### src/rtl/input_conditioner_pkg.sv
// input_conditioner_pkg: shared sizes and word-packing widths for the input conditioner.
package input_conditioner_pkg;
    localparam int NUM_SW = 5;
    localparam int NUM_BTN = 4;
    localparam int DEBOUNCE_DEFAULT = 16;
    localparam int WORD_W = 32;
    localparam int SW_PAD = WORD_W - NUM_SW;
    localparam int BTN_PAD = WORD_W - 2 * NUM_BTN;
    localparam int NUM_BITS = 2 * NUM_SW + NUM_BTN;
endpackage

### src/rtl/input_conditioner_debounce_bit.sv
// debounce_bit: two-flop synchronizer plus mismatch counter and stable register for one raw bit.
module debounce_bit
    import input_conditioner_pkg::*;
#(
    parameter int DEBOUNCE_CYCLES = DEBOUNCE_DEFAULT
) (
    input  logic clk,
    input  logic rst,
    input  logic raw,
    output logic stable,
    output logic nxt
);
    localparam int CW = $clog2(DEBOUNCE_CYCLES);
    localparam logic [CW-1:0] LAST = CW'(DEBOUNCE_CYCLES - 1);
    logic [1:0] sync;
    logic [CW-1:0] cnt;
    logic mism, done;
    assign mism = sync[1] != stable;
    assign done = mism && cnt == LAST;
    // nxt is the value stable takes on the coming edge; the top uses it to align press pulses
    assign nxt = done ? sync[1] : stable;
    always_ff @(posedge clk or posedge rst) begin
        if (rst) begin
            sync <= '0;
            cnt <= '0;
            stable <= 1'b0;
        end else begin
            sync <= {sync[0], raw};
            cnt <= (mism && !done) ? cnt + 1'b1 : '0;
            stable <= nxt;
        end
    end
endmodule

### src/rtl/input_conditioner.sv
// input_conditioner: debounces switch banks and buttons into processor input words,
// with per-button press pulses and sticky press flags.
module input_conditioner
    import input_conditioner_pkg::*;
#(
    parameter int DEBOUNCE_CYCLES = DEBOUNCE_DEFAULT
) (
    input  logic                clk,
    input  logic                rst,
    input  logic [NUM_SW-1:0]   in0_switches,
    input  logic [NUM_SW-1:0]   in1_switches,
    input  logic [NUM_BTN-1:0]  buttons,
    input  logic [NUM_BTN-1:0]  btn_clr,
    output logic [WORD_W-1:0]   in0,
    output logic [WORD_W-1:0]   in1,
    output logic [WORD_W-1:0]   in2,
    output logic [NUM_BTN-1:0]  btn_press
);
    logic [1:0] rst_pipe;
    logic rst_i;
    logic [NUM_BITS-1:0] raw, stable, nxt;
    logic [NUM_BTN-1:0] rise, btn_pressed;
    logic unused_sw_nxt;
    // assertion is immediate, release waits two clean edges
    always_ff @(posedge clk or posedge rst) begin
        if (rst) rst_pipe <= 2'b11;
        else rst_pipe <= {rst_pipe[0], 1'b0};
    end
    assign rst_i = rst_pipe[1];
    assign raw = {buttons, in1_switches, in0_switches};
    for (genvar i = 0; i < NUM_BITS; i++) begin : g_db
        debounce_bit #(.DEBOUNCE_CYCLES(DEBOUNCE_CYCLES)) u_db (
            .clk(clk),
            .rst(rst_i),
            .raw(raw[i]),
            .stable(stable[i]),
            .nxt(nxt[i])
        );
    end
    assign unused_sw_nxt = ^nxt[2*NUM_SW-1:0];
    assign rise = nxt[NUM_BITS-1:2*NUM_SW] & ~stable[NUM_BITS-1:2*NUM_SW];
    always_ff @(posedge clk or posedge rst_i) begin
        if (rst_i) begin
            btn_press <= '0;
            btn_pressed <= '0;
        end else begin
            btn_press <= rise;
            btn_pressed <= (btn_pressed & ~btn_clr) | rise;
        end
    end
    assign in0 = {{SW_PAD{1'b0}}, stable[NUM_SW-1:0]};
    assign in1 = {{SW_PAD{1'b0}}, stable[2*NUM_SW-1:NUM_SW]};
    assign in2 = {{BTN_PAD{1'b0}}, btn_pressed, stable[NUM_BITS-1:2*NUM_SW]};
endmodule

### config.mk
export PLATFORM = asap7
export DESIGN_NAME = input_conditioner
export DESIGN_NICKNAME = d
export VERILOG_FILES = /design/src/rtl/input_conditioner_pkg.sv /design/src/rtl/input_conditioner_debounce_bit.sv /design/src/rtl/input_conditioner.sv
export SDC_FILE = /design/constraint.sdc
export NUM_CORES = 1
export LEC_CHECK = 0
export ABC_CLOCK_PERIOD_IN_PS = 360
export BUFFER_PORTS_ARGS = -buffer_cell BUFx3_ASAP7_75t_R
export CAP_MARGIN = 20
export CORE_ASPECT_RATIO = 1.1
export CORE_UTILIZATION = 45
export CORNER = TC
export CTS_BUF_LIST = BUFx16f_ASAP7_75t_R
export DETAILED_ROUTE_END_ITERATION = 6
export PLACE_DENSITY = 0.74
export SLEW_MARGIN = 5
export SYNTH_ARGS = -nofsm -noshare
export SYNTH_HDL_FRONTEND = slang
export SYNTH_SLANG_ARGS = --single-unit
### constraint.sdc
# times in ps, capacitances in fF
create_clock -name clk -period 360 [get_ports clk]
set_clock_uncertainty 5 [all_clocks]
set_input_delay 54 -clock clk [delete_from_list [all_inputs] [get_ports clk]]
set_output_delay 54 -clock clk [all_outputs]
set_load 1 [all_outputs]
==> results by group, run 1 <==
Status
  – Status: finished clean

Timing
  – Max Clock Freq: 4.577 GHz
  – Slew Limit Fails: 0
  – Setup TNS: 0 ps
  – RSZ-0062 raised after global routing: false
  – Final count of hold timing violations: 0
  – Setup Viol. Count Final: 0
  – Worst slew pin tran: 182.2 ps
  – Post-Route Hold Slack: 16.63 ps
  – Crit share post-route: 0.6069
  – Headroom to the max-slew limit: 0.4306
  – Crit path time final: 218.5 ps

Final layout
  – Fin cells: 699
  – Antenna Cells: 0
  – Finished Cell Area: 81.20 um^2
  – Layout overhead on the synthesized area: 17.84%
  – # fillers: 746
  – Nets: 620
  – Share of cells above drive strength 1: 0.2612

GRT
  – Largest net degree at the start of global routing: 57
  – Grt ovf: 0
  – Total GRT Usage: 0.05974
  – Global-route wire length before repair: 1647 um
  – Vias in the first global route: 3,859

Routing
  – Vias/cell: 5.456
  – WL final: 977 um
  – Wire per inst: 1.398 um
  – M4 routed WL: 73 um
  – DR pass1 iterations: 3
  – DRC errors left: 0
  – Via Count: 3,814
  – Number of DRC markers in iteration 0: 104
  – DRT antenna net count: 0
  – WL M2: 320 um
  – M3 wire len: 510 um

Power and ir drop
  – Final Power: 645.3 uW
  – VDD IR-drop max: 3.118 mV
  – Pleak: 0.05059 uW
  – Power Density: 7948 nW/um^2

Synthesis
  – Synthesis Warnings: 1
  – Sequential share of the synthesized area: 0.5942
  – Post-Synthesis Cells: 438
  – Synth unique cells: 17
  – FF+latch count, synth: 108
  – Mapped Area: 68.91 um^2
  – Syn avg cell area: 0.1573 um^2

Critical path
  – Worst-path cell chain: INVx1, BUFx3
  – WP data required: 301 ps
  – WP buf/inv: 2
  – Critical Path Source Type: flip-flop
  – Largest stage delay, worst path: 71 ps
  – Crit. End Element: primary output
  – Worst endpoint data arrival time: 159 ps
  – CP top delay family: flip-flops
  – FF-to-FF setup slack: 165 ps
  – R2R Path End: btn_pressed[3]
  – Logic depth of the worst register-to-register path: 3
  – Logic depth of the worst path, buffers included: 2
  – WS Path Type: reg -> out
  – CP max FO: 4
  – Worst flop-to-flop path startpoint: g_db[13].u_db.cnt[0]
  – Slowest-stage cell, CP: DFFASRHQNx1

Place
  – Buffers on Ports: 41
  – Inst Count DP: 668
  – RePlAce Congestion: 0.5297
  – DPL Wire Length: 741.3 um
  – Placed cell area: 76.79 um^2

Clocking
  – H-Tree Level Count: 3
  – Setup bufs post-CTS: 0
  – CTS Buf Count: 9
  – Root Driver: BUFx16f
  – Clock Pin Slew Worst Setup and Hold Paths: 14 ps
  – CTS tree: built
  – Sink Count: 108
  – Clock latency on the worst-skew pair: 49 ps
  – Clock buffer depth: 2

Floorplan
  – Die area: 206.7 um^2
  – Die H: 14.98 um
  – I/O Pins: 120
  – Die Width: 13.80 um
  – Core Rows: 47
  – Initial Util: 0.4613
  – Core ar.: 149.4 um^2

Hold path
  – Hold WC Path Type: in -> async

Run
  – Max-cap violation count: 0
==> worst reg2reg max path: stages, from the launching register on <==
cell and delay [ps]:
DFFASRHQNx1 76, OR4x1 52, INVx2 14, AO32x2 28
==> cell usage after synthesis <==
library cell,instances,share of area
AND3x2,4,0.0059
OR2x2,4,0.0051
NAND2x1,24,0.030
INVx1,56,0.036
TIELOx1,1,0.00063
OR3x1,14,0.018
INVx2,4,0.0034
BUFx2,92,0.097
AND2x2,28,0.036
XOR2x2,28,0.065
DFFASRHQNx1,108,0.59
TIEHIx1,1,0.00063
OA21x2,14,0.021
OR4x1,14,0.021
OAI21x1,14,0.024
AO32x2,4,0.0076
AND3x1,28,0.036
==> cells in the final DEF, fill, tap and decap left out, types with 9 or more instances in the layout <==
cell	instances
OAI21x1	14
AND2x2	28
BUFx2	15
INVx1	58
OR3x1	14
DFFASRHQNx1	108
XOR2x2	28
OA21x2	14
BUFx16f	9
TIEHIx1	108
TIELOx1	79
NAND2x1	24
BUFx3	43
AND3x1	28
OR4x1	14
==> power breakdown <==
group	total (uW)	leakage [uW]	internal [uW]	switching, uW
clock network	306	0.00499	177	129
logic	65.5	0.0286	31.1	34.4
registers	274	0.0170	256	17.9
==> stage by stage <==
| stage | util | worst slack [ps] |
|---|---|---|
| after global placement | 0.5141 | 172.5 |
| final | 0.5435 | 141.5 |
| after CTS | 0.5411 | 139.9 |
| after floorplan | - | 17.82 |
| after global routing | 0.5435 | 134.8 |
| after detailed placement | 0.5141 | 167.9 |
==> final cells by class <==
| type | instances | area, um^2 | share of cell area |
|---|---|---|---|
| Inverter | 60 | 2.683 | 0.03304 |
| Tap cell | 94 | 2.741 | 0.03376 |
| Sequential cell | 108 | 40.94 | 0.5042 |
| Clock inverter | 7 | 0.4228 | 0.005207 |
| Multi-Input combinational cell | 176 | 18.49 | 0.2277 |
| Tie cell | 187 | 8.179 | 0.1007 |
| Clock buffer | 9 | 2.887 | 0.03555 |
| Timing Repair Buffer | 58 | 4.855 | 0.05980 |
==> sequential cells by signal, indices dropped and copies added (netlist names) <==
name              cells
rst_pipe              2
btn_press             4
g_db.u_db.sync       28
btn_pressed           4
g_db.u_db.stable     14
g_db.u_db.cnt        56
==> how the worst max path moves through the flow <==
stage | endpoint | startpoint | slack, ps
after floorplan | btn_press[0] | rst_pipe[1] | 18
after global placement | btn_pressed[2] | g_db[12].u_db.cnt[0] | 173
after detailed placement | btn_pressed[0] | g_db[10].u_db.cnt[0] | 168
after CTS | in2[0] | g_db[10].u_db.stable | 140
after global routing | in2[2] | g_db[12].u_db.stable | 135
final | in2[2] | g_db[12].u_db.stable | 142
==> layer usage <==
layer,vias up,track usage,part of all wire
M7,-,0,0
M6,0,0,0
M5,0,0.03084,0.075
M4,90,0.02815,0.075
M3,200,0.1269,0.52
M2,2110,0.1076,0.33
M1,1414,-,-
==> timing repair <==
item / in CTS / in global routing
endpoints found under the setup margin: 0 / 0
resized for setup: 0 / 0
endpoints found under the hold margin: 11 / 5
hold buffers: 10 / 5
==> kinds of logic after synthesis <==
kind of cell / after synthesis / synth area share
XOR/XNOR: 28 / 0.06517
AO/OA/AOI/OAI: 32 / 0.05205
other: 2 / 0.001270
flip-flops: 108 / 0.5942
AND/OR/NAND/NOR: 116 / 0.1511
buffers and inverters: 152 / 0.1363
No activity file was read; power rests on OpenSTA's default activity.
==> inputs of run 2 (changes only) <==
Settings changed: ABC_CLOCK_PERIOD_IN_PS 360 to 190, PLACE_DENSITY 0.74 to 0.77.
Clock period 360 ps to 190 ps, I/O delays scaled along.
==> results by group, run 2 (same netlist as run 1, synthesis figures left out) <==
Status
  – Status: finished clean

Critical path
  – Worst-path cell chain: BUFx3, INVx2, BUFx3
  – Critical Path Source Type: flip-flop
  – WP data required: 157 ps
  – Worst endpoint data arrival time: 156 ps
  – WP buf/inv: 3
  – CP top delay family: flip-flops
  – WS Path Type: reg -> out
  – Worst flop-to-flop path startpoint: g_db[4].u_db.cnt[0]
  – Crit-path most repeated cell: BUFx3
  – Slowest-stage cell, CP: DFFASRHQNx1
  – CP max FO: 2
  – CP Launch Point: g_db[7].u_db.stable
  – Largest stage delay, worst path: 59 ps
  – Crit. End Element: primary output

Routing
  – WL final: 1042 um
  – DRC errors left: 0
  – Via Count: 4,068
  – WL M2: 346 um
  – M3 wire len: 534 um
  – M4 routed WL: 78 um
  – Number of DRC markers in iteration 0: 85
  – DR pass1 iterations: 3
  – DRT antenna net count: 0
  – Wire per inst: 1.359 um
  – Vias/cell: 5.304

GRT
  – GR Util M4: 0.02454
  – Gr busiest metal: M3
  – M2 Use GR: 0.1129
  – Vias in the first global route: 4,058
  – M3 GRT Util: 0.1309
  – Largest net degree at the start of global routing: 97
  – Total GRT Usage: 0.06292
  – Grt ovf: 0
  – Global-route wire length before repair: 1711 um

Place
  – Placed cell area: 79.71 um^2
  – DPL Wire Length: 757.5 um
  – RePlAce Congestion: 0.5295
  – Buffers on Ports: 41

Power and ir drop
  – VDD IR-drop max: 5.087 mV
  – Pleak: 0.06012 uW
  – Power Density: 14,360 nW/um^2

Clocking
  – Sink Count: 108
  – Root Driver: BUFx16f
  – CTS tree: built
  – Clock buffer depth: 2
  – Clock Pin Slew Worst Setup and Hold Paths: 14 ps
  – Clock latency on the worst-skew pair: 49 ps
  – CTS Buf Count: 9
  – H-Tree Level Count: 3

Timing
  – Final count of hold timing violations: 0
  – Max Clock Freq: 5.286 GHz
  – Slew Limit Fails: 0
  – RSZ-0062 raised after global routing: true
  – Worst slew pin tran: 147.4 ps
  – Headroom to the max-slew limit: 0.5395
  – Setup Viol. Count Final: 0
  – Crit path time final: 189.2 ps
  – Setup TNS: 0 ps
  – Crit share post-route: 0.9957

Final layout
  – Share of cells above drive strength 1: 0.3388
  – Nets: 689
  – Commonest non-fill, non-tap cells in the layout: DFFASRHQNx1, TIEHIx1, BUFx3
  – Biggest register: g_db.u_db.cnt
  – Layout overhead on the synthesized area: 26.26%
  – Finished Cell Area: 87.00 um^2
  – Final core occ: 0.5824
  – Largest register FFs: 56
  – Largest registers: g_db.u_db.cnt x56, g_db.u_db.sync x28, g_db.u_db.stable x14
  – # fillers: 747
  – Antenna Cells: 0

Hold path
  – Hold Startpoint: buttons[3]
  – Hold WC Path Type: in -> reg

Run
  – Max-cap violation count: 0

Floorplan
  – Die H: 14.98 um
  – I/O Pins: 120
  – Die area: 206.7 um^2
  – Die Width: 13.80 um
  – Core ar.: 149.4 um^2
  – Core Rows: 47
  – Initial Util: 0.4613
## run 2: power breakdown
group	switching, uW	leakage, uW	internal, uW
logic	82.4	0.0382	85.1
registers	23.9	0.0170	484
clock network	241	0.00489	332
## run 2: final timing paths
check | slack (ps) | depth (start not counted) | endpoint
worst max-delay path | 0.8 | 3 | in1[2]
worst max register to register | 4 | 3 | g_db[4].u_db.stable
min in group asynchronous | 8 | 4 | rst_pipe[0]
worst min register to register | 39 | 1 | g_db[10].u_db.sync[1]
worst min-delay path | 7 | 3 | g_db[13].u_db.sync[0]
max in group asynchronous | 60 | 1 | g_db[5].u_db.cnt[3]
## run 2: what timing repair did
item / CTS / global route
endpoints found under the setup margin: 7 / 10
hold endpoints to repair: 19 / 1
setup buffers: 6 / 12
resized for setup: 1 / 0
hold buffers: 33 / 1
## run 2: area by class of cell
cell class                      instances  area (um^2)  share of cell area
Sequential cell                       108        40.94              0.4706
Clock inverter                          6       0.3353            0.003855
Tap cell                               94        2.741             0.03151
Tie cell                              187        8.179             0.09402
Inverter                               60        2.697             0.03100
Timing Repair Buffer                  127        10.73              0.1233
Clock buffer                            9        2.887             0.03318
Multi-Input combinational cell        176        18.49              0.2125
## run 2: worst min-delay path: stages
cell and delay [ps]:
BUFx2 15, BUFx3 16, BUFx2 17
## run 2: metrics by stage
stage / setup WS, ps / cells / hold slack, ps / total power, uW
3_3_place_gp: 4.585 / 700 / 26.09 / 664.6
4_1_cts: -1.789 / 754 / 0.3868 / 1255
2_1_floorplan: -152.2 / 623 / 9.534 / 650.0
6_report: 0.8078 / 767 / 7.433 / 1249
3_5_place_dp: -0.2894 / 700 / 26.81 / 668.7
5_1_grt: -7.197 / 767 / 5.602 / 1292
## run 2: per-layer routing
layer	vias up	part of all wire
M1	1551	-
M2	2212	0.33
M3	218	0.51
M4	87	0.075
M5	0	0.079
M6	0	0
M7	-	0
==> inputs of run 3 (changes only) <==
Settings changed: CORE_UTILIZATION 45 to 50, PLACE_DENSITY 0.77 to 0.83.
==> results by group, run 3 (same netlist as run 1, synthesis figures left out) <==
Status
  – Status: finished clean

Power and ir drop
  – Final Power: 1265 uW
  – Power Density: 14,520 nW/um^2
  – VDD IR-drop max: 9.980 mV
  – Pleak: 0.06029 uW

Floorplan
  – Initial Util: 0.5098
  – Die H: 14.31 um
  – I/O Pins: 120
  – Core ar.: 135.2 um^2
  – Die area: 188.8 um^2
  – Die Width: 13.19 um
  – Core Rows: 45

Timing
  – Headroom to the max-slew limit: 0.7168
  – Final count of hold timing violations: 0
  – Max Clock Freq: 5.326 GHz
  – Crit path time final: 187.8 ps
  – Setup Viol. Count Final: 0
  – Worst slew pin tran: 90.62 ps
  – Slew Limit Fails: 0
  – Crit share post-route: 0.9883
  – RSZ-0062 raised after global routing: true

Place
  – Inst Count DP: 692
  – Buffers on Ports: 41
  – RePlAce Congestion: 0.5267
  – Placed cell area: 79.24 um^2
  – DPL Wire Length: 773 um

Clocking
  – Clock buffer depth: 2
  – H-Tree Level Count: 3
  – CTS Buf Count: 9
  – Clock Pin Slew Worst Setup and Hold Paths: 13 ps
  – CTS tree: built
  – Root Driver: BUFx16f
  – Post-cts gate resize count: 0
  – Sink Count: 108
  – Clock latency on the worst-skew pair: 49 ps

Critical path
  – Worst-path cell chain: OR4x1, INVx2, AND3x2
  – CP top delay family: simple AND/OR/NAND/NOR gates
  – Largest stage delay, worst path: 68 ps
  – FF-to-FF setup slack: 2 ps
  – WS Path Type: reg -> reg
  – Critical Path Source Type: flip-flop
  – WP buf/inv: 1
  – Crit. End Element: flip-flop
  – Worst endpoint data arrival time: 213 ps
  – WP data required: 215 ps
  – Slowest-stage cell, CP: DFFASRHQNx1
  – CP max FO: 4

Final layout
  – Finished Cell Area: 87.16 um^2
  – Layout overhead on the synthesized area: 26.49%
  – Commonest non-fill, non-tap cells in the layout: DFFASRHQNx1, TIEHIx1, BUFx3
  – Fin cells: 766
  – Biggest register: g_db.u_db.cnt
  – Largest registers: g_db.u_db.cnt x56, g_db.u_db.sync x28, g_db.u_db.stable x14
  – Share of cells above drive strength 1: 0.3388
  – Antenna Cells: 0
  – Nets: 691
  – Largest register FFs: 56

GRT
  – Largest net degree at the start of global routing: 46
  – Total GRT Usage: 0.07032
  – Vias in the first global route: 4,165
  – Global-route wire length before repair: 1770 um
  – Grt ovf: 0

Routing
  – Number of DRC markers in iteration 0: 130
  – DRT antenna net count: 0
  – WL final: 1046 um
  – Vias/cell: 5.392
  – Via Count: 4,130
  – DRC errors left: 0
  – DR pass1 iterations: 4
  – Wire per inst: 1.366 um

Run
  – Max-cap violation count: 0

Hold path
  – Hold WC Path Type: in -> async
[run 3: cell types whose count changed in the layout (fill, tap and decap cells not counted), sizes merged]
cell,before,now
INV,66,67
BUF,136,138
[run 3: power breakdown]
part,total (uW),switching (uW),internal [uW]
Sequential,509,24.7,484
Clock,587,251,336
Combinational,169,82.4,86.7
[run 3: repair_timing]
item	in CTS	in global routing
pin swaps	0	3
hold buffers	33	1
setup buffers	10	15
endpoints found under the setup margin	9	15
endpoints found under the hold margin	19	1
gates cloned	0	0
[run 3: final cells by class]
class                   count  area (um^2)
tie cells                 187        8.179
clock inverters             7       0.4520
inverters                  60        2.683
well taps                  90        2.624
multi-input cells         176        18.49
repair buffers            129        10.91
clock buffers               9        2.887
fillers                   668        48.00
flip-flops and latches    108        40.94
[run 3: final timing paths]
path | depth (start not counted) | to | start
setup / recovery | 3 | btn_press[3] | g_db[13].u_db.cnt[1]
hold / removal | 4 | rst_pipe[0] | rst
setup reg to reg | 3 | btn_press[3] | g_db[13].u_db.cnt[1]
hold reg to reg | 1 | g_db[0].u_db.sync[1] | g_db[0].u_db.sync[0]
max in group asynchronous | 1 | g_db[3].u_db.cnt[3] | rst_pipe[1]
min in group clk | 3 | g_db[13].u_db.sync[0] | buttons[3]
[run 3: worst reg2reg max path, delay by kind of cell, from the launching register on]
kind                   cells  stage delay [ps]
buffers and inverters      1               15
flip-flops                 1               68
AND/OR/NAND/NOR            2               80
[run 3: stage by stage]
step                hold WS (ps)  setup WS (ps)  utilization  setup TNS [ps]
detailed placement         27.30         -4.805       0.5863          -6.325
CTS                       0.2559         0.3563       0.6346               0
global route               5.901         -3.231       0.6449          -5.082
global placement           26.37          2.476       0.5863               0
floorplan                  9.534         -152.2            -          -16131
finish                     7.597          2.231       0.6449               0
[run 3: routing by layer]
| metal | up-vias | global-route usage | wire [um] |
|---|---|---|---|
| M4 | 86 | 0.03027 | 93 |
| M7 | - | 0 | 0 |
| M1 | 1556 | - | - |
| M2 | 2243 | 0.1313 | 330 |
| M6 | 0 | 0 | 0 |
| M5 | 0 | 0.03438 | 63 |
| M3 | 245 | 0.1494 | 558 |
